`src/rtl/matrix_stream_loader.sv`:
```
// Header-driven operand fetch: reads an op header, then streams operand A and B words
// from memory through a 2-entry tagged FIFO onto a valid/ready channel.
module matrix_stream_loader #(
  parameter int ADDR_WIDTH = 8,
  parameter int DATA_WIDTH = 32
) (
  input  logic                  clock,
  input  logic                  reset_n,
  input  logic                  start,
  input  logic [ADDR_WIDTH-1:0] base_addr,
  output logic                  busy,
  output logic                  done,
  output logic                  error,
  output logic [3:0]            opcode,
  output logic [6:0]            a_rows,
  output logic [6:0]            a_cols,
  output logic [6:0]            b_rows,
  output logic [6:0]            b_cols,
  output logic                  mem_read,
  output logic [ADDR_WIDTH-1:0] mem_address,
  input  logic [DATA_WIDTH-1:0] mem_readdata,
  output logic                  out_valid,
  input  logic                  out_ready,
  output logic [DATA_WIDTH-1:0] out_data,
  output logic                  out_sel,
  output logic                  out_last
);

  typedef enum logic [2:0] {
    ST_IDLE     = 3'd0,
    ST_HDR_REQ  = 3'd1,
    ST_HDR_WAIT = 3'd2,
    ST_FETCH    = 3'd3,
    ST_DRAIN    = 3'd4,
    ST_DONE     = 3'd5
  } state_t;

  state_t                  state_r;
  logic [ADDR_WIDTH-1:0]   base_r;
  logic [13:0]             na_r;
  logic [13:0]             nb_r;
  logic [14:0]             issue_cnt_r;
  logic                    pend_r;
  logic                    tag_sel_r;
  logic                    tag_last_r;
  logic [1:0]              fifo_count_r;
  logic [DATA_WIDTH-1:0]   tail_data_r;
  logic                    tail_sel_r;
  logic                    tail_last_r;

  logic [6:0]              hdr_ar_s;
  logic [6:0]              hdr_ac_s;
  logic [6:0]              hdr_br_s;
  logic [6:0]              hdr_bc_s;
  logic                    hdr_zero_s;
  logic [13:0]             hdr_na_s;
  logic [13:0]             hdr_nb_s;
  logic [14:0]             total_s;
  logic                    push_s;
  logic                    pop_s;
  logic [1:0]              count_after_s;
  logic                    fetch_done_s;
  logic                    can_issue_s;
  logic                    issue_sel_s;
  logic                    issue_last_s;
  logic [ADDR_WIDTH-1:0]   issue_addr_s;

  // A word closes its operand when it is the final A element or the final B element
  function automatic logic is_last_word(input logic [14:0] idx, input logic [13:0] na,
                                        input logic [13:0] nb);
    logic [14:0] na_w;
    logic [14:0] tot_w;
    na_w  = {1'b0, na};
    tot_w = na_w + {1'b0, nb};
    return (idx == na_w - 15'd1) || (idx == tot_w - 15'd1);
  endfunction

  // Header decode, FIFO occupancy forecast and read-issue decision
  always_comb begin
    hdr_ar_s     = mem_readdata[27:21];
    hdr_ac_s     = mem_readdata[20:14];
    hdr_br_s     = mem_readdata[13:7];
    hdr_bc_s     = mem_readdata[6:0];
    hdr_zero_s   = (hdr_ar_s == 7'd0) || (hdr_ac_s == 7'd0) ||
                   (hdr_br_s == 7'd0) || (hdr_bc_s == 7'd0);
    hdr_na_s     = {7'd0, hdr_ar_s} * {7'd0, hdr_ac_s};
    hdr_nb_s     = {7'd0, hdr_br_s} * {7'd0, hdr_bc_s};
    total_s      = {1'b0, na_r} + {1'b0, nb_r};
    push_s       = pend_r;
    pop_s        = out_valid & out_ready;
    case ({push_s, pop_s})
      2'b10:   count_after_s = fifo_count_r + 2'd1;
      2'b01:   count_after_s = fifo_count_r - 2'd1;
      default: count_after_s = fifo_count_r;
    endcase
    fetch_done_s = (issue_cnt_r == total_s);
    // One read outstanding at most; the next goes out only once its slot is guaranteed
    if ((state_r == ST_FETCH) && !fetch_done_s && !mem_read && (count_after_s < 2'd2)) begin
      can_issue_s = 1'b1;
    end else begin
      can_issue_s = 1'b0;
    end
    issue_sel_s  = (issue_cnt_r >= {1'b0, na_r});
    issue_last_s = is_last_word(issue_cnt_r, na_r, nb_r);
    issue_addr_s = base_r + ADDR_WIDTH'(issue_cnt_r + 15'd1);
  end

  // Load sequencer: header fetch, element read issue, drain and completion
  always_ff @(posedge clock or negedge reset_n) begin
    if (!reset_n) begin
      state_r     <= ST_IDLE;
      base_r      <= '0;
      na_r        <= 14'd0;
      nb_r        <= 14'd0;
      issue_cnt_r <= 15'd0;
      pend_r      <= 1'b0;
      tag_sel_r   <= 1'b0;
      tag_last_r  <= 1'b0;
      busy        <= 1'b0;
      done        <= 1'b0;
      error       <= 1'b0;
      opcode      <= 4'd0;
      a_rows      <= 7'd0;
      a_cols      <= 7'd0;
      b_rows      <= 7'd0;
      b_cols      <= 7'd0;
      mem_read    <= 1'b0;
      mem_address <= '0;
    end else begin
      pend_r <= mem_read && (state_r == ST_FETCH);
      case (state_r)
        ST_IDLE: begin
          done <= 1'b0;
          if (start) begin
            base_r      <= base_addr;
            error       <= 1'b0;
            busy        <= 1'b1;
            mem_read    <= 1'b1;
            mem_address <= base_addr;
            issue_cnt_r <= 15'd0;
            state_r     <= ST_HDR_REQ;
          end
        end
        ST_HDR_REQ: begin
          mem_read <= 1'b0;
          state_r  <= ST_HDR_WAIT;
        end
        ST_HDR_WAIT: begin
          opcode <= mem_readdata[31:28];
          a_rows <= hdr_ar_s;
          a_cols <= hdr_ac_s;
          b_rows <= hdr_br_s;
          b_cols <= hdr_bc_s;
          na_r   <= hdr_na_s;
          nb_r   <= hdr_nb_s;
          if (hdr_zero_s) begin
            error   <= 1'b1;
            busy    <= 1'b0;
            done    <= 1'b1;
            state_r <= ST_DONE;
          end else begin
            state_r <= ST_FETCH;
          end
        end
        ST_FETCH: begin
          if (fetch_done_s) begin
            mem_read <= 1'b0;
            state_r  <= ST_DRAIN;
          end else if (can_issue_s) begin
            mem_read    <= 1'b1;
            mem_address <= issue_addr_s;
            tag_sel_r   <= issue_sel_s;
            tag_last_r  <= issue_last_s;
            issue_cnt_r <= issue_cnt_r + 15'd1;
          end else begin
            mem_read <= 1'b0;
          end
        end
        ST_DRAIN: begin
          mem_read <= 1'b0;
          if ((fifo_count_r == 2'd0) && !pend_r) begin
            busy    <= 1'b0;
            done    <= 1'b1;
            state_r <= ST_DONE;
          end
        end
        ST_DONE: begin
          done    <= 1'b0;
          state_r <= ST_IDLE;
        end
        default: begin
          mem_read <= 1'b0;
          busy     <= 1'b0;
          done     <= 1'b0;
          state_r  <= ST_IDLE;
        end
      endcase
    end
  end

  // Two-entry FIFO; the head lives directly in the out_* registers so it holds under stall
  always_ff @(posedge clock or negedge reset_n) begin
    if (!reset_n) begin
      fifo_count_r <= 2'd0;
      out_valid    <= 1'b0;
      out_data     <= '0;
      out_sel      <= 1'b0;
      out_last     <= 1'b0;
      tail_data_r  <= '0;
      tail_sel_r   <= 1'b0;
      tail_last_r  <= 1'b0;
    end else begin
      fifo_count_r <= count_after_s;
      out_valid    <= (count_after_s != 2'd0);
      case ({push_s, pop_s})
        2'b10: begin
          if (fifo_count_r == 2'd0) begin
            out_data <= mem_readdata;
            out_sel  <= tag_sel_r;
            out_last <= tag_last_r;
          end else begin
            tail_data_r <= mem_readdata;
            tail_sel_r  <= tag_sel_r;
            tail_last_r <= tag_last_r;
          end
        end
        2'b01: begin
          out_data <= tail_data_r;
          out_sel  <= tail_sel_r;
          out_last <= tail_last_r;
        end
        2'b11: begin
          if (fifo_count_r == 2'd1) begin
            out_data <= mem_readdata;
            out_sel  <= tag_sel_r;
            out_last <= tag_last_r;
          end else begin
            out_data    <= tail_data_r;
            out_sel     <= tail_sel_r;
            out_last    <= tail_last_r;
            tail_data_r <= mem_readdata;
            tail_sel_r  <= tag_sel_r;
            tail_last_r <= tag_last_r;
          end
        end
        default: begin
          out_data <= out_data;
        end
      endcase
    end
  end

endmodule

```
`config.mk`:
```
export PLATFORM = ihp-sg13g2
export DESIGN_NAME = matrix_stream_loader
export DESIGN_NICKNAME = d
export VERILOG_FILES = /design/src/rtl/matrix_stream_loader.sv
export SDC_FILE = /design/constraint.sdc
export NUM_CORES = 1
export LEC_CHECK = 0
export ABC_AREA = 1
export BUFFER_PORTS_ARGS = -buffer_cell sg13g2_buf_2
export CORE_ASPECT_RATIO = 2
export CORE_MARGIN = 20
export CORE_UTILIZATION = 35
export CTS_CLUSTER_SIZE = 7
export DETAILED_ROUTE_END_ITERATION = 12
export PLACE_DENSITY = 0.53
export RECOVER_POWER = 50
export SLEW_MARGIN = 5
export SYNTH_ARGS = -nofsm -noshare
export SYNTH_HDL_FRONTEND = slang
export SYNTH_SLANG_ARGS = --single-unit
```
`constraint.sdc`:
```
create_clock -name clock -period 4.2 [get_ports clock]
set_input_delay 0.21 -clock clock [delete_from_list [all_inputs] [get_ports clock]]
set_output_delay 0.21 -clock clock [all_outputs]
set_load 0.005 [all_outputs]
```
==> results of run 1 <==
synthesized netlist by cell type, drive strengths merged, types with 10 or more instances:
cell / n
nand2: 428
a21oi: 82
nor3: 19
nor2b: 29
xor2: 49
xnor2: 139
and2: 17
nor4: 11
nor2: 188
o21ai: 193
dfrbpq: 172
inv: 201
buf: 113
nand2b: 79
or2: 10
nand3: 87
worst max-delay path by stage:
stage / from / end / slack, ns / cells past startpoint
3_3_place_gp: na_r[1] / issue_cnt_r[9] / 1.24 / 23
5_1_grt: na_r[1] / issue_cnt_r[9] / 0.76 / 23
2_1_floorplan: na_r[1] / issue_cnt_r[12] / 1.96 / 25
3_5_place_dp: na_r[1] / issue_cnt_r[9] / 1.14 / 23
4_1_cts: na_r[1] / issue_cnt_r[11] / 1.10 / 23
6_report: na_r[1] / issue_cnt_r[9] / 1.16 / 23
worst max-delay path: cells and delay by family, from the launching register on:
| family | cells | cell delay [ns] |
|---|---|---|
| compound gates | 1 | 0.17 |
| xor+xnor | 3 | 0.42 |
| buf+inv | 2 | 0.48 |
| flops | 1 | 0.23 |
| simple gates | 17 | 1.60 |
report_power, final:
part           internal, mW  switching, mW
registers              3.20          0.313
clock network          1.70          0.666
logic                  1.16           1.77
total                  6.06           2.75
kinds of logic (layout without fill, tap and decap cells):
group                  Yosys count  in the layout  synth area share
buffers and inverters          314            498             0.102
XOR/XNOR                       188            188             0.116
AO/OA/AOI/OAI                  293            293             0.115
multiplexers                     3              3           0.00231
flip-flops                     172            172             0.357
AND/OR/NAND/NOR                888            888             0.308
flip-flops by register name, indices dropped and copies added (netlist names), 2 cells and up:
signal	cells
out_data	32
tail_data_r	32
issue_cnt_r	15
na_r	14
nb_r	14
base_r	8
mem_address	8
a_cols	7
a_rows	7
b_cols	7
b_rows	7
opcode	4
state_r	3
fifo_count_r	2
layout make-up:
type,instances,share of cell area
Sequential cell,172,0.319
Timing Repair Buffer,236,0.0685
Clock inverter,12,0.00247
Multi-Input combinational cell,1372,0.484
Clock buffer,49,0.0842
Inverter,201,0.0418
routing by layer:
| layer | up-vias | global-route usage |
|---|---|---|
| Metal2 | 5436 | 0.229 |
| Metal3 | 298 | 0.104 |
| Metal5 | - | 0 |
| Metal4 | 0 | 0 |
| Metal1 | 6316 | - |
through the flow:
stage	power (mW)	instances	util	setup WS, ns	instance area (um^2)
5_1_grt	9.39	2042	0.397	0.757	26400
3_5_place_dp	6.56	1979	0.364	1.14	24200
4_1_cts	8.96	2040	0.398	1.10	26500
3_3_place_gp	6.51	1979	0.364	1.24	24200
6_report	8.81	2042	0.397	1.16	26400
2_1_floorplan	5.70	1858	-	1.96	23600
==> results by group, run 1 <==
Final layout
  • Layout cell share with drive strength beyond 1: 0.0793
  • Area Growth Syn to Fin: 11.8%
  • Sequential Area: 8430 um^2
  • Fill cells: 4401
  • Final nets: 2076
  • Most frequent cells in the layout: nand2_1, inv_1, o21ai_1
  • Multi-input logic area: 12800 um^2
  • # diodes: 0
  • Commonest non-fill, non-tap cell in the layout: nand2_1

Drt
  • WL per Instance: 26.5 um
  • Metal4 routed WL: 2.40 mm
  • Via/cell ratio: 5.90
  • Metal2 WL: 31.8 mm
  • Post-DRT Antenna Nets: 0
  • DR vias: 12050
  • Total Wirelength: 54.2 mm
  • Length of routed Metal3 wiring: 20.0 mm
  • Post-route DRC: 0
  • First DRT Iteration DRCs: 683
  • Drt first pass iters: 4
  • Top layer reached by signal wires: Metal4

CTS
  • Post-CTS setup buffer count: 0
  • Clk pin slew, worst setup/hold paths: 0.02 ns
  • Post-CTS Resized: 0
  • Htree depth: 5
  • Worst skew pair latency: 0.31 ns
  • CTS tree: built
  • CTS Sinks: 172
  • Num CTS Buffers: 49
  • Root Buffer: buf_16
  • Worst-case clock buffer depth: 3
  • Hold buffer count at CTS: 0

Yosys
  • Dominant cell type by area after synthesis: dfrbpq_1
  • Synth Cell Area: 23600 um^2
  • Post-synth top area share: 0.357
  • Seq cells post-synth: 172
  • Library cells used by synthesis: 37
  • Top cells by area, synth: dfrbpq_1, nand2_1, xnor2_1, o21ai_1, nor2_1
  • Net Count, Synth: 1902
  • Syn Area/Cell: 12.7 um^2
  • Yosys warning count: 1
  • Sequential fraction of the synthesis area: 0.357
  • Ys flop type: dfrbpq_1
  • Synthesized instance count: 1858

Worst setup path
  • Worst EP arrival: 3.22 ns
  • Worst r2r dst: issue_cnt_r[9]
  • Slowest library cell on the worst path: nand3_1
  • FF-to-FF Start: na_r[1]
  • CP max FO: 8
  • Critical Path Sink Type: flip-flop
  • Startpoint Class: flip-flop
  • Worst R2R Path Depth: 23
  • Worst-path cell chain: xor2_1 -> nand2_2 -> nand3_1 -> nand3_1 -> nand3_1 -> nand3_1 -> nand2b_2 -> nand2_2 -> o21ai_1 -> nand3_1 -> nand2b_2 -> nand3_1 -> nand2b_2 -> nand2_2 -> xnor2_1 -> xnor2_1 -> nand2_2 -> nand3_1 -> nand2_2 -> buf_1 -> buf_1 -> nand2_2 -> nand2_2
  • Crit path kind: flip-flop to flip-flop
  • Max stage delay on crit path: 0.28 ns
  • Register-to-register path setup slack: 1.16 ns
  • Critical Path RT: 4.38 ns

Status
  • Failing checks: fanout limit
  • Outcome: complete, but fails checks

Die
  • Tap cell count: 0
  • Row Count: 96
  • Initial Util: 0.355
  • Core area: 66500 um^2
  • Die width: 224 um
  • I/O pin count: 123
  • Die area: 91100 um^2
  • Die height: 407 um

Global route
  • Global-route wire length before repair: 82.6 mm
  • Number of global-route vias before repair: 11859
  • Initial antenna violation count: 1
  • GR Overflow Total: 0
  • Largest net degree at the start of global routing: 17
  • Global-route usage over all layers: 0.0796

Timing
  • Setup violators final: 0
  • Worst Skew: 0.0208 ns
  • Tcrit/Tclk final: 0.725
  • Max Fclk: 329 MHz
  • Slew HR: 0.807
  • Final min period: 3.04 ns
  • RSZ-0062 raised after global routing: no
  • WHS: 0.0934 ns
  • Final Hold Viols: 0
  • Least-Margin Pin Slew: 0.483 ns
  • Max-fanout violation count: 1
  • Total negative setup slack: 0 ns
  • Pins Over Slew Limit: 0

Placement
  • GPL Wtd Cong: 0.557
  • Port bufs: 122
  • Post-DP HPWL: 45.2 mm

Pwr
  • Pleak: 2620 nW
  • Pwr dens: 334 nW/um^2
  • VDD IR max: 25.0 mV

Min path
  • HP Start: base_addr[3]
  • Min-delay worst type: input port to flip-flop
  • Hold depth: 3
  • Hold Path End: base_r[3]

Job
  • Max-Cap Viols: 0
Note: power is estimated with default switching activity, not from simulation.
==> run 2: changes to the inputs <==
==> constraint.sdc (replaced) <==
create_clock -name clock -period 3 [get_ports clock]
set_input_delay 0.15 -clock clock [delete_from_list [all_inputs] [get_ports clock]]
set_output_delay 0.15 -clock clock [all_outputs]
set_load 0.005 [all_outputs]
==> run 2 against run 1 <==
Effect of this change: the flow still finishes with violations (fanout limit); total power increased by 41%; register-to-register slack worse by 0.83 ns; maximum frequency is 14% higher; critical path depth shrank 1; clock skew increased by 0.0062 ns.
==> results by group, run 2 (synthesized netlist as in run 1, its figures left out) <==
Status
  • Outcome: complete, but fails checks
  • Failing checks: fanout limit

Die
  • Tap cell count: 0 (unchanged)
  • Initial Util: 0.355 (unchanged)
  • Row Count: 96 (unchanged)
  • Core area: 66500 um^2 (unchanged)
  • Die width: 224 um (unchanged)
  • Die area: 91100 um^2 (unchanged)
  • Die height: 407 um (unchanged)
  • I/O pin count: 123 (unchanged)

Job
  • Max-Cap Viols: 0 (unchanged)

Pwr
  • Clock power frac: 0.267 (about the same)
  • VDD IR max: 16.4 mV (-35%)
  • Switching Fraction: 0.314 (+0.00146)
  • Pwr dens: 466 nW/um^2 (+40%)
  • Int Pwr: 8.50 mW (+40%)
  • Comb power frac: 0.335 (+0.002)
  • Tot Pwr: 12.4 mW (+41%)
  • Pleak: 2610 nW (-0.25%)
  • Seq pwr share: 0.398 (about the same)
  • Switching power: 3.88 mW (+41%)

Worst setup path
  • Worst EP arrival: 2.84 ns (-0.38 ns)
  • FF-to-FF Start: na_r[1]
  • Crit path kind: flip-flop to flip-flop
  • CP max FO: 8 (unchanged)
  • Setup crit end: issue_cnt_r[8]
  • Critical Path RT: 3.17 ns (-1.21 ns)
  • Setup crit start: na_r[1]
  • Worst r2r dst: issue_cnt_r[8]
  • Startpoint Class: flip-flop
  • Critical Path Sink Type: flip-flop
  • Worst R2R Path Depth: 22 (-4.3%)
  • Register-to-register path setup slack: 0.32 ns (-0.83 ns)

Final layout
  • Area Growth Syn to Fin: 12.6%
  • Most frequent cells in the layout: nand2_1, inv_1, buf_1
  • Final nets: 2091 (+0.72%)
  • Top Registers: out_data x32, tail_data_r x32, issue_cnt_r x15
  • Commonest non-fill, non-tap cell in the layout: nand2_1
  • Layout cell share with drive strength beyond 1: 0.0797 (+0.000394)
  • Fill cells: 4379 (-0.50%)
  • # diodes: 0 (unchanged)

Global route
  • GR Overflow Total: 0 (unchanged)
  • Global-route usage over all layers: 0.0816 (+0.00198)
  • Global-route wire length before repair: 84.0 mm (+1.7%)
  • Initial antenna violation count: 1 (unchanged)
  • Number of global-route vias before repair: 11824 (-0.30%)
  • Largest net degree at the start of global routing: 17 (unchanged)

CTS
  • CTS Sinks: 172 (unchanged)
  • Root Buffer: buf_16
  • Post-CTS Resized: 0 (unchanged)
  • Htree depth: 5 (unchanged)
  • Clk pin slew, worst setup/hold paths: 0.02 ns (about the same)
  • Num CTS Buffers: 49 (unchanged)
  • Worst skew pair latency: 0.31 ns (about the same)
  • CTS tree: built
  • Worst-case clock buffer depth: 3 (unchanged)

Placement
  • Post-DP HPWL: 46.4 mm (+2.8%)
  • GPL Wtd Cong: 0.552 (-0.81%)
  • Port bufs: 122 (unchanged)

Timing
  • Least-Margin Pin Slew: 0.555 ns (+0.0721 ns)
  • RSZ-0062 raised after global routing: no
  • Final Hold Viols: 0 (unchanged)
  • Pins Over Slew Limit: 0 (unchanged)
  • Worst Skew: 0.0270 ns (+0.00618 ns)
  • Final min period: 2.68 ns (-0.367 ns)
  • WHS: 0.0678 ns (-0.0255 ns)
  • Slew HR: 0.779 (-0.0287)
  • Max-fanout violation count: 1 (unchanged)
  • Max Fclk: 374 MHz (+14%)
  • Total negative setup slack: 0 ns (unchanged)
  • Setup violators final: 0 (unchanged)
  • Tcrit/Tclk final: 0.892 (+0.168)

Drt
  • Drt first pass iters: 4 (unchanged)
  • Via/cell ratio: 5.90 (about the same)
  • Total Wirelength: 55.6 mm (+2.6%)
  • Post-route DRC: 0 (unchanged)
  • Metal4 routed WL: 3.20 mm (+33%)
  • Length of routed Metal3 wiring: 20.0 mm (about the same)
  • Metal2 WL: 32.4 mm (+1.9%)
  • WL per Instance: 27.0 um (+1.9%)
  • Post-DRT Antenna Nets: 0 (unchanged)
  • DR vias: 12140 (+0.75%)
  • First DRT Iteration DRCs: 657 (-3.8%)

Min path
  • Min-delay worst type: input port to flip-flop
## run 2: changes by cell type in the layout (fill, tap and decap cells not counted), sizes merged
cell,previous run,this run
dlygate4sd3,2,10
buf,283,290
## run 2: timing repair
item,CTS,global route
hold buffers,3,7
hold endpoints to repair,3,9
endpoints found under the setup margin,0,13
setup buffers,0,1
## run 2: power by group through the flow
stage                     sequential [mW]  clock, mW  combinational, mW
after floorplan                      4.76          0               3.22
after global placement               4.96          0               4.19
after detailed placement             4.97          0               4.25
after CTS                            4.96       3.34               4.27
after global routing                 5.02       3.44               4.70
final                                4.94       3.31               4.15
## run 2: cell type report
type | instances | area, um^2 | area share
Sequential cell | 172 | 8430 | 0.317
Multi-Input combinational cell | 1372 | 12800 | 0.480
Clock inverter | 12 | 65.3 | 0.00246
Timing Repair Buffer | 251 | 1990 | 0.0749
Clock buffer | 49 | 2220 | 0.0836
Inverter | 201 | 1100 | 0.0415
## run 2: how the worst min path moves through the flow
| stage | slack (ns) | from | depth (start not counted) | end |
|---|---|---|---|---|
| 2_1_floorplan | 0.25 | reset_n | 0 | a_cols[0] |
| 3_3_place_gp | 0.28 | opcode[0] | 2 | opcode[0] |
| 3_5_place_dp | 0.28 | opcode[0] | 2 | opcode[0] |
| 4_1_cts | 0.001 | mem_readdata[30] | 3 | tail_data_r[30] |
| 5_1_grt | 0.0007 | mem_readdata[31] | 3 | opcode[3] |
| 6_report | 0.07 | base_addr[6] | 3 | base_r[6] |
## run 2: metal layers
layer | share of wire | track usage | up-vias
Metal5 | 0.00068 | 0 | -
Metal2 | 0.58 | 0.235 | 5469
Metal3 | 0.36 | 0.104 | 307
Metal1 | - | - | 6358
Metal4 | 0.058 | 0.00303 | 6
## run 2: per-stage QoR
step | worst slack (ns) | area (um^2) | util | std cells
finish | 0.323 | 26600 | 0.399 | 2057
global route | 0.0389 | 26600 | 0.399 | 2057
CTS | 0.187 | 26600 | 0.400 | 2049
detailed placement | 0.188 | 24300 | 0.365 | 1985
global placement | 0.262 | 24300 | 0.365 | 1985
floorplan | 0.762 | 23600 | - | 1858
## run 2: critical path, cell delays in order (launching register included)
cell	delay, ns
dfrbpq_1	0.23
xor2_1	0.20
nand2_2	0.08
nand3_1	0.06
nand3_1	0.12
nand3_1	0.10
nand3_1	0.13
nand2b_2	0.06
nand2_2	0.05
o21ai_1	0.14
nand3_1	0.11
nand2b_2	0.06
nand3_1	0.14
nand2b_2	0.06
nand2_2	0.06
xnor2_1	0.12
xnor2_1	0.12
nand2_2	0.06
nand3_1	0.13
nand2_2	0.15
buf_1	0.26
nand2_2	0.09
nand2_2	0.04
==> run 3: changes to the inputs <==
--- a/config.mk
+++ b/config.mk
@@ -5,14 +5,14 @@
 export SDC_FILE = /design/constraint.sdc
 export NUM_CORES = 1
 export LEC_CHECK = 0
-export ABC_AREA = 1
+export ABC_AREA = 0
 export BUFFER_PORTS_ARGS = -buffer_cell sg13g2_buf_2
 export CORE_ASPECT_RATIO = 2
 export CORE_MARGIN = 20
 export CORE_UTILIZATION = 35
 export CTS_CLUSTER_SIZE = 7
 export DETAILED_ROUTE_END_ITERATION = 12
-export PLACE_DENSITY = 0.53
+export PLACE_DENSITY = 0.52
 export RECOVER_POWER = 50
 export SLEW_MARGIN = 5
 export SYNTH_ARGS = -nofsm -noshare
==> run 3 against run 2 <==
Effect of this change: the run still ends with fanout limit unresolved; flip-flop and latch count unchanged; synthesized area grew 14%; cell count rose by 7.0%; maximum frequency down 0.92%; via count is 19% higher; non-clock buffer count is 76 higher; utilization is 1.0 points lower; sequential share of layout area fell by 3.3 points; final area grew 12%; sequential power fell by 16%; critical path depth shrank 8; clock skew rose by 0.0064 ns.
==> results by group, run 3 <==
Placement
  • Post-DP HPWL: 53.2 mm (+15%)
  • GPL Wtd Cong: 0.509 (-7.9%)
  • Port bufs: 122 (unchanged)
  • Cells after DPL: 2136 (+7.6%)

Drt
  • Drt first pass iters: 5 (+1)
  • Post-DRT Antenna Nets: 0 (unchanged)
  • DR vias: 14447 (+19%)
  • Via/cell ratio: 6.56 (+11%)
  • Total Wirelength: 64.3 mm (+16%)
  • Post-route DRC: 0 (unchanged)
  • WL per Instance: 29.2 um (+7.9%)
  • First DRT Iteration DRCs: 805 (+23%)

CTS
  • Post-CTS setup buffer count: 0 (unchanged)
  • Worst-case clock buffer depth: 3 (unchanged)
  • CTS tree: built
  • Root Buffer: buf_16
  • CTS Sinks: 172 (unchanged)
  • Htree depth: 5 (unchanged)
  • Worst skew pair latency: 0.31 ns (about the same)
  • Clk pin slew, worst setup/hold paths: 0.02 ns (about the same)
  • Num CTS Buffers: 49 (unchanged)

Timing
  • Final min period: 2.70 ns (+0.0249 ns)
  • Least-Margin Pin Slew: 0.463 ns (-0.0926 ns)
  • Slew HR: 0.816 (+0.0369)
  • Total negative setup slack: 0 ns (unchanged)
  • Max Fclk: 370 MHz (-0.92%)
  • Tcrit/Tclk final: 0.901 (+0.00831)
  • Worst Skew: 0.0335 ns (+0.00645 ns)
  • Final Hold Viols: 0 (unchanged)
  • Setup violators final: 0 (unchanged)
  • RSZ-0062 raised after global routing: no
  • Max-fanout violation count: 1 (unchanged)
  • Pins Over Slew Limit: 0 (unchanged)

Yosys
  • Top cells by area, synth: dfrbpq_1, xnor2_1, o21ai_1, nand2_1, a21oi_1
  • Synthesized instance count: 2077 (+12%)
  • Top cells by instance count after synthesis: nand2_1, o21ai_1, buf_1, a21oi_1, dfrbpq_1
  • Syn Area/Cell: 13.0 um^2 (+2.2%)
  • Yosys warning count: 1 (unchanged)
  • Synth Cell Area: 27000 um^2 (+14%)
  • Ys flop type: dfrbpq_1
  • Post-synth top area share: 0.312 (-0.0445)
  • Most common cell in the netlist: nand2_1
  • Seq cells post-synth: 172 (unchanged)
  • Sequential fraction of the synthesis area: 0.312 (-0.0445)
  • Dominant cell type by area after synthesis: dfrbpq_1
  • Net Count, Synth: 2121 (+12%)
  • Library cells used by synthesis: 33 (-11%)

Final layout
  • Most frequent cells in the layout: buf_1, nand2_1, o21ai_1
  • Finished Layout Cells: 2202 (+7.0%)
  • Commonest non-fill, non-tap cell in the layout: buf_1
  • Area Growth Syn to Fin: 10.1%
  • Fill cells: 4954 (+13%)
  • Top Registers: out_data x32, tail_data_r x32, issue_cnt_r x15
  • Final nets: 2236 (+6.9%)
  • Layout cell share with drive strength beyond 1: 0.0536 (-0.0261)
  • # diodes: 0 (unchanged)

Worst setup path
  • Max stage delay on crit path: 0.31 ns (+0.05 ns)
  • Startpoint Class: flip-flop
  • Crit path max-delay family: compound AO/OA/AOI/OAI gates
  • Buf/Inv on CP: 2 (+1)
  • Critical Path RT: 3.16 ns (about the same)
  • Crit path kind: flip-flop to flip-flop
  • Worst-path cell chain: a21o_1 -> a21o_1 -> a221oi_1 -> o21ai_1 -> a221oi_1 -> a21o_1 -> nand4_1 -> xor2_1 -> nand4_1 -> buf_1 -> o21ai_1 -> nand2_2 -> buf_1 -> a21oi_1
  • Slowest library cell on the worst path: a221oi_1
  • Critical Path Sink Type: flip-flop
  • Worst EP arrival: 2.86 ns (+0.02 ns)
  • Most used cell, CP: a21o_1
  • CP max FO: 7 (-1)

Pwr
  • Pleak: 3050 nW (+17%)
  • VDD IR max: 8.66 mV (-47%)
  • Pwr dens: 347 nW/um^2 (-25%)

Global route
  • Number of global-route vias before repair: 13758 (+16%)
  • Global-route usage over all layers: 0.0819 (+0.000252)
  • Largest net degree at the start of global routing: 17 (unchanged)
  • Initial antenna violation count: 0 (-1)
  • Global-route wire length before repair: 96.9 mm (+15%)
  • GR Overflow Total: 0 (unchanged)

Min path
  • Min-delay worst type: input port to flip-flop

Die
  • Initial Util: 0.354 (-0.00111)
  • I/O pin count: 123 (unchanged)
  • Die width: 236 um (+5.6%)
  • Die height: 433 um (+6.2%)
  • Row Count: 103 (+7.3%)
  • Tap cell count: 0 (unchanged)
  • Core area: 76200 um^2 (+15%)
  • Die area: 102000 um^2 (+12%)

Status
  • Failing checks: fanout limit
  • Outcome: complete, but fails checks

Job
  • Max-Cap Viols: 0 (unchanged)
==> run 3: cell types whose count changed in the layout (fill, tap and decap cells not counted), sizes merged, moves of 49 or more <==
cell / change
mux2: +73
nand2b: -49
inv: -130
nand2: -179
a21oi: +98
and2: +49
buf: +81
==> run 3: layout make-up <==
cell class              instances  area (um^2)  share of cell area
repair buffers                327         2550              0.0858
inverters                      71          386              0.0130
clock buffers                  49         2220              0.0749
flip-flops and latches        172         8430               0.284
clock inverters                12         65.3             0.00220
multi-input cells            1571        16000               0.540
==> run 3: metrics by stage <==
stage          total power, mW  hold WS, ns  worst slack, ns  instance area, um^2   util
4_1_cts                   10.4      0.00258            0.221                29800  0.390
2_1_floorplan             6.28        0.247            0.661                27000      -
6_report                  10.3       0.0590            0.298                29700  0.389
3_3_place_gp              7.07        0.273            0.267                27400  0.360
5_1_grt                   10.9      0.00477           0.0785                29700  0.389
3_5_place_dp              7.10        0.276            0.210                27400  0.360
==> run 3: final timing paths <==
kind                       slack [ns]    startpoint  depth (start not counted)              to
max                              0.30       na_r[0]                         14  issue_cnt_r[9]
min                              0.06  base_addr[3]                          2       base_r[3]
max reg2reg                      0.30       na_r[0]                         14  issue_cnt_r[9]
min reg2reg                      0.28       na_r[9]                          2         na_r[9]
max in group asynchronous        1.72       reset_n                          5       b_rows[5]
min in group asynchronous        0.20       reset_n                          1       base_r[1]
==> run 3: worst register-to-register path: cells and delay by family (launching register included) <==
kind,cells,stage delay [ns]
AND/OR/NAND/NOR,3,0.49
buffers and inverters,2,0.27
AO/OA/AOI/OAI,8,1.46
flip-flops,1,0.22
XOR/XNOR,1,0.12
==> run 3: repair_timing <==
item | 4_1_cts | 5_1_grt
resized for setup | 0 | 1
hold buffers | 2 | 3
endpoints found under the hold margin | 2 | 5
setup endpoints to repair | 0 | 10
==> run 3: cell families after synthesis <==
kind of cell / after synthesis / share of synthesized area
xor gates and xnor gates: 202 / 0.109
and+or+nand+nor: 774 / 0.244
DFF: 172 / 0.312
AOI/OAI and AO/OA: 519 / 0.190
buffers and inverters: 334 / 0.0931
muxes: 76 / 0.0511
==> run 3: where the power goes <==
group          total [mW]  switching [mW]  internal [mW]
Combinational        2.88            1.66           1.21
Sequential           4.13           0.280           3.85
Clock                3.30           0.923           2.38
==> run 3: per-layer routing <==
metal,vias to the layer above,wire (um),global-route usage
Metal5,-,0,0
Metal4,0,3830,0.00544
Metal3,469,23800,0.108
Metal2,6628,36700,0.225
Metal1,7350,-,-
